==> src/rtl/alu_mc.sv <==
// alu_mc: multi-cycle ALU with a valid/ready handshake on both request and result.
//   Single-cycle ops (ADD..SLTU) and illegal opcodes produce a result one cycle
//   after acceptance. MUL, DIVU and REMU iterate one bit per cycle, producing a
//   result WIDTH+1 cycles after acceptance. Only one operation is in flight at a
//   time. The result is held until the consumer takes it.
// Ports:
//   CLK, RST                     clock, synchronous active-high reset
//   IN_VALID/IN_READY            request handshake (IN_READY == idle)
//   SRC_A, SRC_B [WIDTH]         operands
//   ALU_CONTROL [4]              opcode (0..12 legal, 13..15 illegal)
//   OUT_VALID/OUT_READY          result handshake
//   RES [WIDTH], ERR             registered result, illegal-opcode flag
module alu_mc #(
  parameter  int WIDTH = 32,
  localparam int SHW   = $clog2(WIDTH)
) (
  input  logic             CLK,
  input  logic             RST,
  input  logic             IN_VALID,
  output logic             IN_READY,
  input  logic [WIDTH-1:0] SRC_A,
  input  logic [WIDTH-1:0] SRC_B,
  input  logic [3:0]       ALU_CONTROL,
  output logic             OUT_VALID,
  input  logic             OUT_READY,
  output logic [WIDTH-1:0] RES,
  output logic             ERR
);

  typedef enum logic [1:0] {IDLE, BUSY, DONE} state_t;

  localparam logic [3:0]   OP_MUL  = 4'd10;
  localparam logic [3:0]   OP_DIVU = 4'd11;
  localparam logic [3:0]   OP_REMU = 4'd12;
  localparam logic [SHW:0] CNT_W   = (SHW+1)'(WIDTH);
  localparam logic [SHW:0] CNT_1   = (SHW+1)'(1);

  state_t           state, state_nx;
  logic [SHW:0]     cnt;
  logic [3:0]       op_q;
  // MUL: ra = shifted multiplicand, rb = shifted multiplier, racc = product.
  // DIV: ra = dividend shifting out / quotient shifting in, rb = divisor,
  //      racc = partial remainder.
  logic [WIDTH-1:0] ra, rb, racc;

  logic             is_long;
  logic [SHW-1:0]   sh;
  logic [WIDTH-1:0] alu_res;
  logic             alu_err;

  logic [WIDTH-1:0] mul_nx, rem_nx, q_nx, long_res;
  logic [WIDTH:0]   r_sh, diff;
  logic             ge;

  assign is_long = (ALU_CONTROL >= OP_MUL) && (ALU_CONTROL <= OP_REMU);
  assign sh      = SRC_B[SHW-1:0];

  // single-cycle datapath
  always_comb begin
    alu_res = '0;
    alu_err = 1'b0;
    case (ALU_CONTROL)
      4'd0:    alu_res = SRC_A + SRC_B;
      4'd1:    alu_res = SRC_A - SRC_B;
      4'd2:    alu_res = SRC_A & SRC_B;
      4'd3:    alu_res = SRC_A | SRC_B;
      4'd4:    alu_res = SRC_A ^ SRC_B;
      4'd5:    alu_res = SRC_A << sh;
      4'd6:    alu_res = SRC_A >> sh;
      4'd7:    alu_res = WIDTH'($signed(SRC_A) >>> sh);
      4'd8:    alu_res = {{(WIDTH-1){1'b0}}, $signed(SRC_A) < $signed(SRC_B)};
      4'd9:    alu_res = {{(WIDTH-1){1'b0}}, SRC_A < SRC_B};
      4'd10, 4'd11, 4'd12: alu_res = '0;
      default: alu_err = 1'b1;
    endcase
  end

  // one iteration of shift-add multiply / restoring divide
  always_comb begin
    mul_nx = racc + (rb[0] ? ra : '0);
    r_sh   = {racc, ra[WIDTH-1]};
    diff   = r_sh - {1'b0, rb};
    // remainder < divisor keeps r_sh below 2*divisor, so diff's top bit is its sign
    ge     = ~diff[WIDTH];
    rem_nx = ge ? diff[WIDTH-1:0] : r_sh[WIDTH-1:0];
    q_nx   = {ra[WIDTH-2:0], ge};
    case (op_q)
      OP_MUL:  long_res = mul_nx;
      OP_DIVU: long_res = q_nx;
      default: long_res = rem_nx;
    endcase
  end

  // FSM
  always_ff @(posedge CLK) begin
    if (RST) state <= IDLE;
    else     state <= state_nx;
  end

  always_comb begin
    state_nx  = state;
    IN_READY  = 1'b0;
    OUT_VALID = 1'b0;
    case (state)
      IDLE: begin
        IN_READY = 1'b1;
        if (IN_VALID) state_nx = is_long ? BUSY : DONE;
      end
      BUSY: if (cnt == CNT_1) state_nx = DONE;
      DONE: begin
        OUT_VALID = 1'b1;
        if (OUT_READY) state_nx = IDLE;
      end
      default: state_nx = IDLE;
    endcase
  end

  // datapath registers
  always_ff @(posedge CLK) begin
    if (RST) begin
      cnt  <= '0;
      op_q <= '0;
      ra   <= '0;
      rb   <= '0;
      racc <= '0;
      RES  <= '0;
      ERR  <= 1'b0;
    end else begin
      case (state)
        IDLE: if (IN_VALID) begin
          if (is_long) begin
            ra   <= SRC_A;
            rb   <= SRC_B;
            racc <= '0;
            op_q <= ALU_CONTROL;
            cnt  <= CNT_W;
          end else begin
            RES <= alu_res;
            ERR <= alu_err;
          end
        end
        BUSY: begin
          cnt <= cnt - CNT_1;
          if (op_q == OP_MUL) begin
            racc <= mul_nx;
            ra   <= ra << 1;
            rb   <= rb >> 1;
          end else begin
            racc <= rem_nx;
            ra   <= q_nx;
          end
          // last iteration publishes its own step result directly
          if (cnt == CNT_1) begin
            RES <= long_res;
            ERR <= 1'b0;
          end
        end
        default: ;
      endcase
    end
  end

endmodule

==> config.mk <==
export PLATFORM = ihp-sg13g2
export DESIGN_NAME = alu_mc
export DESIGN_NICKNAME = d
export VERILOG_FILES = /design/src/rtl/alu_mc.sv
export SDC_FILE = /design/constraint.sdc
export NUM_CORES = 1
export LEC_CHECK = 0
export CAP_MARGIN = 20
export CORE_ASPECT_RATIO = 0.5
export CORE_MARGIN = 30
export CORE_UTILIZATION = 67
export CTS_CLUSTER_SIZE = 5
export DETAILED_ROUTE_END_ITERATION = 8
export DONT_BUFFER_PORTS = 1
export GPL_TIMING_DRIVEN = 0
export PLACE_DENSITY = 0.95
export SYNTH_ARGS = -nofsm -noshare
export SYNTH_HDL_FRONTEND = slang
export SYNTH_SLANG_ARGS = --single-unit
==> constraint.sdc <==
create_clock -name CLK -period 3 [get_ports CLK]
set_clock_uncertainty 0.1 [all_clocks]
set_input_delay 0.45 -clock CLK [delete_from_list [all_inputs] [get_ports CLK]]
set_output_delay 0.45 -clock CLK [all_outputs]
set_load 0.03 [all_outputs]
# Word level (Yosys, flattened, before mapping)
# Cells that the tools add are included.
[classes]
n_addsub = 5
n_lt_le_gt_ge = 4
n_eq_ne = 23
shift = 3
mux = 35
bitwise_logic = 4
reduce_logical = 10
[ops]
columns = ["operator", "count"]
rows = [
  ["two-way mux 32 bit", 13],
  ["case mux 32 bit (10 select lines)", 1],
  ["case mux 32 bit (2 select lines)", 5],
  ["adder 32 bit", 2],
  ["< comparator 32 bit", 2],
  ["subtractor 33 x 32 -> 33 bit", 1],
  ["AND 32 bit", 1],
  ["bitwise OR 32 bit", 1],
  ["<< shifter 32 x 5 -> 32 bit", 1],
  ["right shift 32 x 5 -> 32 bit", 1],
  [">>> shifter 32 x 5 -> 32 bit", 1],
  ["subtractor 32 bit", 1],
  ["bitwise XOR 32 bit", 1],
  ["equality test 4 bit (second input constant)", 7],
  ["equality test 4 x 3 -> 1 bit (second input constant)", 4],
  ["OR reduction 13 bit", 1],
  ["two-way mux 6 bit", 2],
  ["inequality test 2 bit (second input constant)", 6],
  ["case mux 6 bit (2 select lines)", 1],
  ["AND reduction 3 bit", 3],
  ["equality test 4 x 2 -> 1 bit (second input constant)", 2],
  ["two-way mux 2 bit", 4],
  ["AND reduction 4 bit", 2],
  ["two-way mux 1 bit", 7],
  ["other kinds (14)", 14],
]
[word_totals]
ff_bits = 141
input_bits = 72
out_inout_bits = 35

# Longest topological paths before layout
# Gate-level depths: netlist of run 1.
[logic_depth]
word_depth = 6
mapped_depth = 22

# Least setup slack after synthesis of run 1
# Ideal clock, no wire load.
[synth_path]
path_kind = "input to register"
from = "in SRC_A[0]"
to = "reg RES[28]"
setup_ns = 0.128
t_arrival_ns = 2.572
setup_slack_ns = 0.200
path_stages = 21
path_buffers = 5
cell_sequence = "buf_16 -> nand2b_1 -> buf_4 -> a221oi_1 -> a221oi_1 -> buf_4 -> a22oi_1 -> a21oi_2 -> a221oi_1 -> buf_2 -> a21o_2 -> nand3_1 -> a22oi_1 -> nor4_1 -> nor4_2 -> a21o_1 -> o21ai_1 -> buf_4 -> a221oi_1 -> o21ai_1 -> a22oi_1"
[synth_between]
elab_chain_len = 5
word_cells_on_any_way = 9
cone_classes = "2 x add/sub; 3 x shift; 4 x mux"
[synth_rtl]
columns = ["item", "line", "text"]
rows = [
  ["start, declared", "21", "input logic [WIDTH-1:0] SRC_A,"],
  ["subtractor 32 bit, or another cell as far along", "64", "4'd1: alu_res = SRC_A - SRC_B;"],
  ["case mux 32 bit (10 select lines) (*)", "62", "case (ALU_CONTROL)"],
  ["two-way mux 32 bit (*)", "131", "if (is_long) begin"],
  ["two-way mux 32 bit (*)", "130", "IDLE: if (IN_VALID) begin"],
  ["case mux 32 bit (2 select lines) (*)", "129", "case (state)"],
  ["end signal, assigned", "138", "RES <= alu_res;"],
  ["end signal, assigned", "154", "RES <= long_res;"],
  ["end, declared", "26", "output logic [WIDTH-1:0] RES,"],
]
# Mark *: on every way between the ends. The rest lies on a longest branch, timed or not. The select of a mux whose other input is x is not followed.
# A chain may end at the register's enable or synchronous reset.

# Final worst setup path of run 1
[layout_path]
from = "reg ra[5]"
to = "reg RES[29]"
[layout_between]
elab_chain_len = 5
[layout_rtl]
columns = ["item", "line", "text"]
rows = [
  ["start, declared", "44", "logic [WIDTH-1:0] ra, rb, racc;"],
  ["start signal, assigned", "146", "ra <= ra << 1;"],
  ["start signal, assigned", "150", "ra <= q_nx;"],
  ["two-way mux 32 bit", "80", "mul_nx = racc + (rb[0] ? ra : '0);"],
  ["adder 32 bit", "80", ""],
  ["case mux 32 bit (2 select lines)", "87", "case (op_q)"],
  ["two-way mux 32 bit", "153", "if (cnt == CNT_1) begin"],
  ["case mux 32 bit (2 select lines)", "129", ""],
]
# No other way between the ends. The select of a mux whose other input is x is not followed.

==> flow_metrics.env, run 1 <==
export IMPL_placedCellCount=3574
export IMPL_grt_pass1_vias=27900
export IMPL_seqPwrFrac_pct=30.1
export IMPL_post_route_period_util_pct=130
export IMPL_diodes=0
export IMPL_ys_ff_latch=141
export IMPL_cp_required_ns=3.06
export IMPL_grt_max_degree=17
export IMPL_yosysSeqAreaShare_pct=19.0
export IMPL_cts_hold_buf=0
export IMPL_start_util_pct=67.9
export IMPL_port_buffers=0
export IMPL_nWellTaps=0
export IMPL_area_growth_pct=18.8
export IMPL_arrival_ns=3.97
export IMPL_synthFlopType="dfrbpq_1"
export IMPL_drv_fanout=1
export IMPL_crit_type="reg2reg"
export IMPL_grt_pass1_wl_um=223000
export IMPL_ir_drop_uv=9280
export IMPL_worstPathCellList="buf_2 -> a22oi_1 -> nor2_1 -> o21ai_1 -> o21ai_1 -> buf_2 -> a221oi_1 -> a221oi_1 -> buf_4 -> buf_1 -> o21ai_1 -> nand4_1 -> a21oi_2 -> or4_1 -> a221oi_1 -> nor4_2 -> xnor2_1 -> buf_2 -> mux2_1 -> o21ai_1 -> a221oi_1"
export IMPL_vias_per_cell=9.04
export IMPL_layout_setup_ws_ns=-0.909
export IMPL_slowest_delay_ns=0.29
export IMPL_grt_overflow_total=0
export IMPL_synth_cells=3212
export IMPL_synth_area_leaders="dfrbpq_1 (19%), a21oi_1 (9.4%), o21ai_1 (8.7%), nand2_1 (7.4%), nor2_1 (6.9%)"
export IMPL_yosys_cell_types_count=40
export IMPL_synth_top_cell_by_area="dfrbpq_1"
export IMPL_status="finished, violations left"
export IMPL_powerDensity_nw_per_um2=209
export IMPL_path_buf_inv=5
export IMPL_avgSynthCellArea_um2=11.3
export IMPL_setup_worst_path_end_class="flip-flop"
export IMPL_ant_nets=0
export IMPL_yosys_cell_count_top_type="a21oi_1"
export IMPL_boundaryPins=107
export IMPL_rsz0062_at_grt="yes"
export IMPL_crit_slowest_cell="o21ai_1"
export IMPL_ys_warn_count=1
export IMPL_relSlewSlack_pct=79.7
export IMPL_cts_max_level=5
export IMPL_gp_congestion=0.626
export IMPL_cap_violations=0
export IMPL_instances_no_fill=3746
export IMPL_maxSlewViolCount=0
export IMPL_clock_path_buffers=3
export IMPL_cts_tree="built"
export IMPL_p_leak_nw=1060
export IMPL_finalSetupViolations=96
export IMPL_dpl_hpwl_um=104000
export IMPL_finalHoldViolCount=0
export IMPL_die_w_um=389
export IMPL_num_rows=43
export IMPL_totalWireLength_um=175000
export IMPL_finalSetupTns_ns=-35.68
export IMPL_power_internal_mw=6.09
export IMPL_cts_buffers_inserted=49
export IMPL_cp_max_fo=5
export IMPL_tightest_slew_ns=0.510
export IMPL_ys_top_cells_by_count="a21oi_1 (375), nand2_1 (371), o21ai_1 (350)"
export IMPL_fmax_ghz=0.256
export IMPL_combinationalPowerShare_pct=31.2
export IMPL_netlist_area_um2=36300
export IMPL_drive_gt1_share_pct=8.62
export IMPL_drc_errors=128
export IMPL_p_sw_mw=2.93
export IMPL_grtUsageTotal_pct=22.1
export IMPL_clkTransAtPathRegs_ns=0.02
export IMPL_dieHeight_um=225
export IMPL_drtIter0Drc=7435
export IMPL_wl_per_cell_um=46.8
export IMPL_violations="design-rule violations, max-fanout violations, negative setup slack"
export IMPL_first_pass_iters=9
export IMPL_core_um2=53400
export IMPL_clockPowerShare_pct=38.7
export IMPL_num_vias=33900
export IMPL_dieArea_um2=87400
export IMPL_antenna_found_initial=0
export IMPL_layout_min_cycle_time_ns=3.91
export IMPL_critPathTopFamily="compound AO/OA/AOI/OAI gates"
export IMPL_clkLatencyLatePin_ns=0.32
export IMPL_nets=3807
export IMPL_start_kind="flip-flop"
export IMPL_clock_sinks=141
export IMPL_hp_class="in2reg"
export IMPL_hold_slack_ns=0.225
export IMPL_synth_top_area_share_pct=19.0
export IMPL_cts_root_buf="buf_16"
export IMPL_finalPower_mw=9.02
export IMPL_p_sw_share_pct=32.5
what timing repair did:
item / in CTS / in global routing
pin swaps: 96 / 134
endpoints found under the setup margin: 66 / 76
gates resized for setup: 101 / 101
setup buffers: 61 / 72
hold endpoints to repair: 0 / 0
per-layer routing:
layer   part of all wire [%]  vias to the layer above  wire length [um]  track usage (%)
Metal1                     -                    11900                 -                -
Metal4                    28                     2103             48900             11.7
Metal2                    29                    13900             50900             45.3
Metal5                   9.6                        -             16700             2.77
Metal3                    33                     5919             58600             31.1
final timing paths:
check | start | end | slack, ns | cells past startpoint
worst max-delay path | ra[5]$_SDFFE_PP0P_ | RES[29]$_SDFFE_PP0P_ | -0.91 | 21
worst min-delay path | OUT_READY | state[1]$_SDFFE_PP0P_ | 0.23 | 2
worst max register to register | ra[5]$_SDFFE_PP0P_ | RES[29]$_SDFFE_PP0P_ | -0.91 | 21
worst min register to register | cnt[2]$_SDFFE_PP0P_ | cnt[2]$_SDFFE_PP0P_ | 0.25 | 2
cell usage in the layout (no fill, tap or decap), types with 41 or more instances in the layout:
cell	instances
a22oi_1	104
a221oi_1	91
buf_16	59
tiehi	141
nand3_1	61
and2_1	72
a21oi_1	345
xnor2_1	121
nor2_1	329
buf_1	599
inv_1	136
buf_4	41
nand2b_1	82
o21ai_1	350
xor2_1	47
buf_2	83
nand2_1	358
dfrbpq_1	131
nor3_1	68
mux2_1	114
nor2b_1	67
a21o_1	70
sequential cells by signal (all words and copies together), names as in the netlist:
signal / cells
ra: 32
cnt: 6
state: 2
RES: 32
rb: 32
ERR: 1
op_q: 4
racc: 32
final cells by class:
type / instances / area (um2)
Clock buffer: 49 / 2220
Multi-Input combinational cell: 2518 / 25500
Fill cell: 1721 / 10300
Clock inverter: 13 / 70.8
Buffer: 407 / 3520
Tie cell: 141 / 1020
Timing Repair Buffer: 351 / 3220
Sequential cell: 141 / 6930
Inverter: 126 / 691
cells by family after synthesis:
family / Yosys count / share of synthesized area [%]
simple gates: 1230 / 28.3
xor+xnor: 168 / 6.72
flops: 141 / 19.0
compound gates: 999 / 27.7
other cells: 1 / 0.0200
buf+inv: 552 / 11.9
mux: 121 / 6.38
power by group through the flow:
stage	clock network [mW]	registers [mW]	logic (mW)
6_report	3.49	2.72	2.82
5_1_grt	3.47	2.72	2.81
4_1_cts	3.29	2.71	2.23
3_5_place_dp	0	2.72	1.98
3_3_place_gp	0	2.72	1.84
2_1_floorplan	0	2.70	1.37
per-stage QoR:
stage	area [um2]	setup WS, ns	utilization (%)
CTS	42100	-0.211	78.9
floorplan	37300	0.200	-
detailed placement	38900	-0.857	72.9
finish	43100	-0.909	80.7
global route	43100	-0.752	80.7
global placement	37300	-0.354	69.8
(Power assumes the default switching activity.)
==> inputs of run 2 (changes only) <==
--- a/config.mk
+++ b/config.mk
@@ -7,13 +7,13 @@
 export LEC_CHECK = 0
 export CAP_MARGIN = 20
 export CORE_ASPECT_RATIO = 0.5
-export CORE_MARGIN = 30
 export CORE_UTILIZATION = 67
 export CTS_CLUSTER_SIZE = 5
 export DETAILED_ROUTE_END_ITERATION = 8
 export DONT_BUFFER_PORTS = 1
 export GPL_TIMING_DRIVEN = 0
 export PLACE_DENSITY = 0.95
+export SKIP_LAST_GASP = 1
 export SYNTH_ARGS = -nofsm -noshare
 export SYNTH_HDL_FRONTEND = slang
 export SYNTH_SLANG_ARGS = --single-unit
==> run 2 against run 1 <==
The run still ends with design-rule violations, max-fanout violations, negative setup slack unresolved. Die area fell by 17%. Count of clock-buffer cells in the layout did not move. Critical endpoint is now RES[26]$_SDFFE_PP0P_. Critical path depth up 5. Combinational power decreased by 7%.
==> flow_metrics.env, run 2 (synthesized netlist as in run 1, its figures left out) <==
export IMPL_status="finished, violations left"
export IMPL_violations="design-rule violations, max-fanout violations, negative setup slack"
export IMPL_maxSlewViolCount=0
export IMPL_vias_per_cell=9.15
export IMPL_arrival_ns=3.93
export IMPL_num_rows=43
export IMPL_relSlewSlack_pct=75.5
export IMPL_holdPathStages=2
export IMPL_multiInputGateArea_um2=25400
export IMPL_area_growth_pct=18.3
export IMPL_powerDensity_nw_per_um2=205
export IMPL_min_to="state[1]$_SDFFE_PP0P_"
export IMPL_start_util_pct=67.9
export IMPL_drv_fanout=1
export IMPL_cts_root_buf="buf_16"
export IMPL_tightest_slew_ns=0.615
export IMPL_drtIter0Drc=8646
export IMPL_hp_class="in2reg"
export IMPL_crit_slowest_cell="nand4_1"
export IMPL_p_leak_nw=1050
export IMPL_finalHoldViolCount=0
export IMPL_nets=3820
export IMPL_fmax_ghz=0.260
export IMPL_cts_hold_buf=0
export IMPL_post_route_period_util_pct=128
export IMPL_clock_sinks=141
export IMPL_num_vias=34400
export IMPL_grt_max_degree=17
export IMPL_r2r_setup_slack_ns=-0.84
export IMPL_clkLatencyLatePin_ns=0.35
export IMPL_start_kind="flip-flop"
export IMPL_grt_pass1_vias=28100
export IMPL_setup_worst_path_end_class="flip-flop"
export IMPL_ir_drop_uv=6820
export IMPL_grt_overflow_total=0
export IMPL_seq_area_um2=6920
export IMPL_crit_type="reg2reg"
export IMPL_reg2reg_from="racc[3]$_SDFFE_PP0P_"
export IMPL_finalPower_mw=8.81
export IMPL_cts_tree="built"
export IMPL_fillCellCount=1818
export IMPL_cp_required_ns=3.08
export IMPL_drive_gt1_share_pct=8.09
export IMPL_cts_max_level=5
export IMPL_clkTransAtPathRegs_ns=0.03
export IMPL_grt_pass1_wl_um=225000
export IMPL_port_buffers=0
export IMPL_ant_nets=0
export IMPL_core_um2=53400
export IMPL_final_common_cell="buf_1"
export IMPL_dieArea_um2=72700
export IMPL_antenna_found_initial=0
export IMPL_first_pass_iters=9
export IMPL_cap_violations=0
export IMPL_slowest_delay_ns=0.22
export IMPL_totalWireLength_um=174000
export IMPL_cp_max_fo=8
export IMPL_diodes=0
export IMPL_layout_min_cycle_time_ns=3.84
export IMPL_rsz0062_at_grt="yes"
export IMPL_grtUsageTotal_pct=27.4
export IMPL_die_w_um=364
export IMPL_dpl_hpwl_um=102000
export IMPL_wl_per_cell_um=46.2
export IMPL_reg2reg_to="RES[26]$_SDFFE_PP0P_"
export IMPL_boundaryPins=107
export IMPL_nWellTaps=0
export IMPL_clock_path_buffers=3
export IMPL_final_cell_mix="buf_1 (621), nand2_1 (358), o21ai_1 (350)"
export IMPL_reg2reg_depth=26
export IMPL_hold_start="OUT_READY"
export IMPL_drc_errors=130
export IMPL_cts_buffers_inserted=49
export IMPL_dieHeight_um=200
export IMPL_finalSetupViolations=69
export IMPL_hold_slack_ns=0.194
export IMPL_layout_setup_ws_ns=-0.844
export IMPL_gp_congestion=0.645
[run 2: changes by cell type in the layout (fill, tap and decap cells not counted), moves of 4 or more]
cell / before / now
nor2_1: 329 / 333
buf_1: 599 / 621
a21oi_1: 345 / 349
buf_4: 41 / 36
buf_16: 59 / 55
a21oi_2: 34 / 30
nor2_2: 20 / 16
[run 2: worst max path at each step]
| stage | startpoint | to | slack, ns | cells after the start |
|---|---|---|---|---|
| 5_1_grt | racc[9]$_SDFFE_PP0P_ | RES[19]$_SDFFE_PP0P_ | -0.70 | 25 |
| 3_3_place_gp | rb[0]$_SDFFE_PP0P_ | RES[12]$_SDFFE_PP0P_ | -0.37 | 19 |
| 3_5_place_dp | rb[0]$_SDFFE_PP0P_ | RES[27]$_SDFFE_PP0P_ | -0.82 | 21 |
| 2_1_floorplan | SRC_A[0] | RES[28]$_SDFFE_PP0P_ | 0.20 | 21 |
| 6_report | racc[3]$_SDFFE_PP0P_ | RES[26]$_SDFFE_PP0P_ | -0.84 | 26 |
| 4_1_cts | rb[0]$_SDFFE_PP0P_ | RES[29]$_SDFFE_PP0P_ | -0.27 | 21 |
[run 2: where the power goes]
part	total [mW]	switching (mW)	internal [mW]
Clock	3.47	1.08	2.39
Combinational	2.63	1.72	0.916
Sequential	2.72	0.0716	2.64
[run 2: timing repair]
action                                  4_1_cts  5_1_grt
endpoints found under the hold margin         0        0
pin swaps                                   102      118
endpoints found under the setup margin       66       65
setup buffers                                95       55
resized for setup                           105       64
[run 2: final cells by class]
class,instances,area share (%)
multi-input combinational,2518,59.1
sequential,141,16.1
buffer,410,8.25
timing repair buffer,361,7.15
clock buffer,49,5.18
tie,141,2.38
inverter,126,1.61
clock inverter,13,0.165
[run 2: worst max-delay path, delay by kind of cell (launching register included)]
family / cells / cell delay, ns
flip-flops: 1 / 0.18
AND/OR/NAND/NOR: 3 / 0.43
AO/OA/AOI/OAI: 11 / 1.61
buffers and inverters: 11 / 1.13
XOR/XNOR: 1 / 0.15
[run 2: layer usage]
layer   global-route usage [%]  routed length, um  up-vias
Metal1                       -                  -    12000
Metal2                    56.7              50200    14200
Metal3                    38.5              57500     5993
Metal4                    14.9              48800     2259
Metal5                    3.05              17200        -
[run 2: through the flow]
| step | setup TNS, ns | util (%) | std cells | instance area (um2) | setup WS (ns) |
|---|---|---|---|---|---|
| final | -41.45 | 80.4 | 3759 | 42900 | -0.844 |
| after global placement | -8.52 | 69.8 | 3352 | 37300 | -0.373 |
| after global routing | -35.05 | 80.4 | 3759 | 42900 | -0.703 |
| after floorplan | 0 | - | 3352 | 37300 | 0.200 |
| after detailed placement | -32.95 | 72.9 | 3574 | 38900 | -0.825 |
| after CTS | -5.73 | 79.2 | 3714 | 42300 | -0.273 |
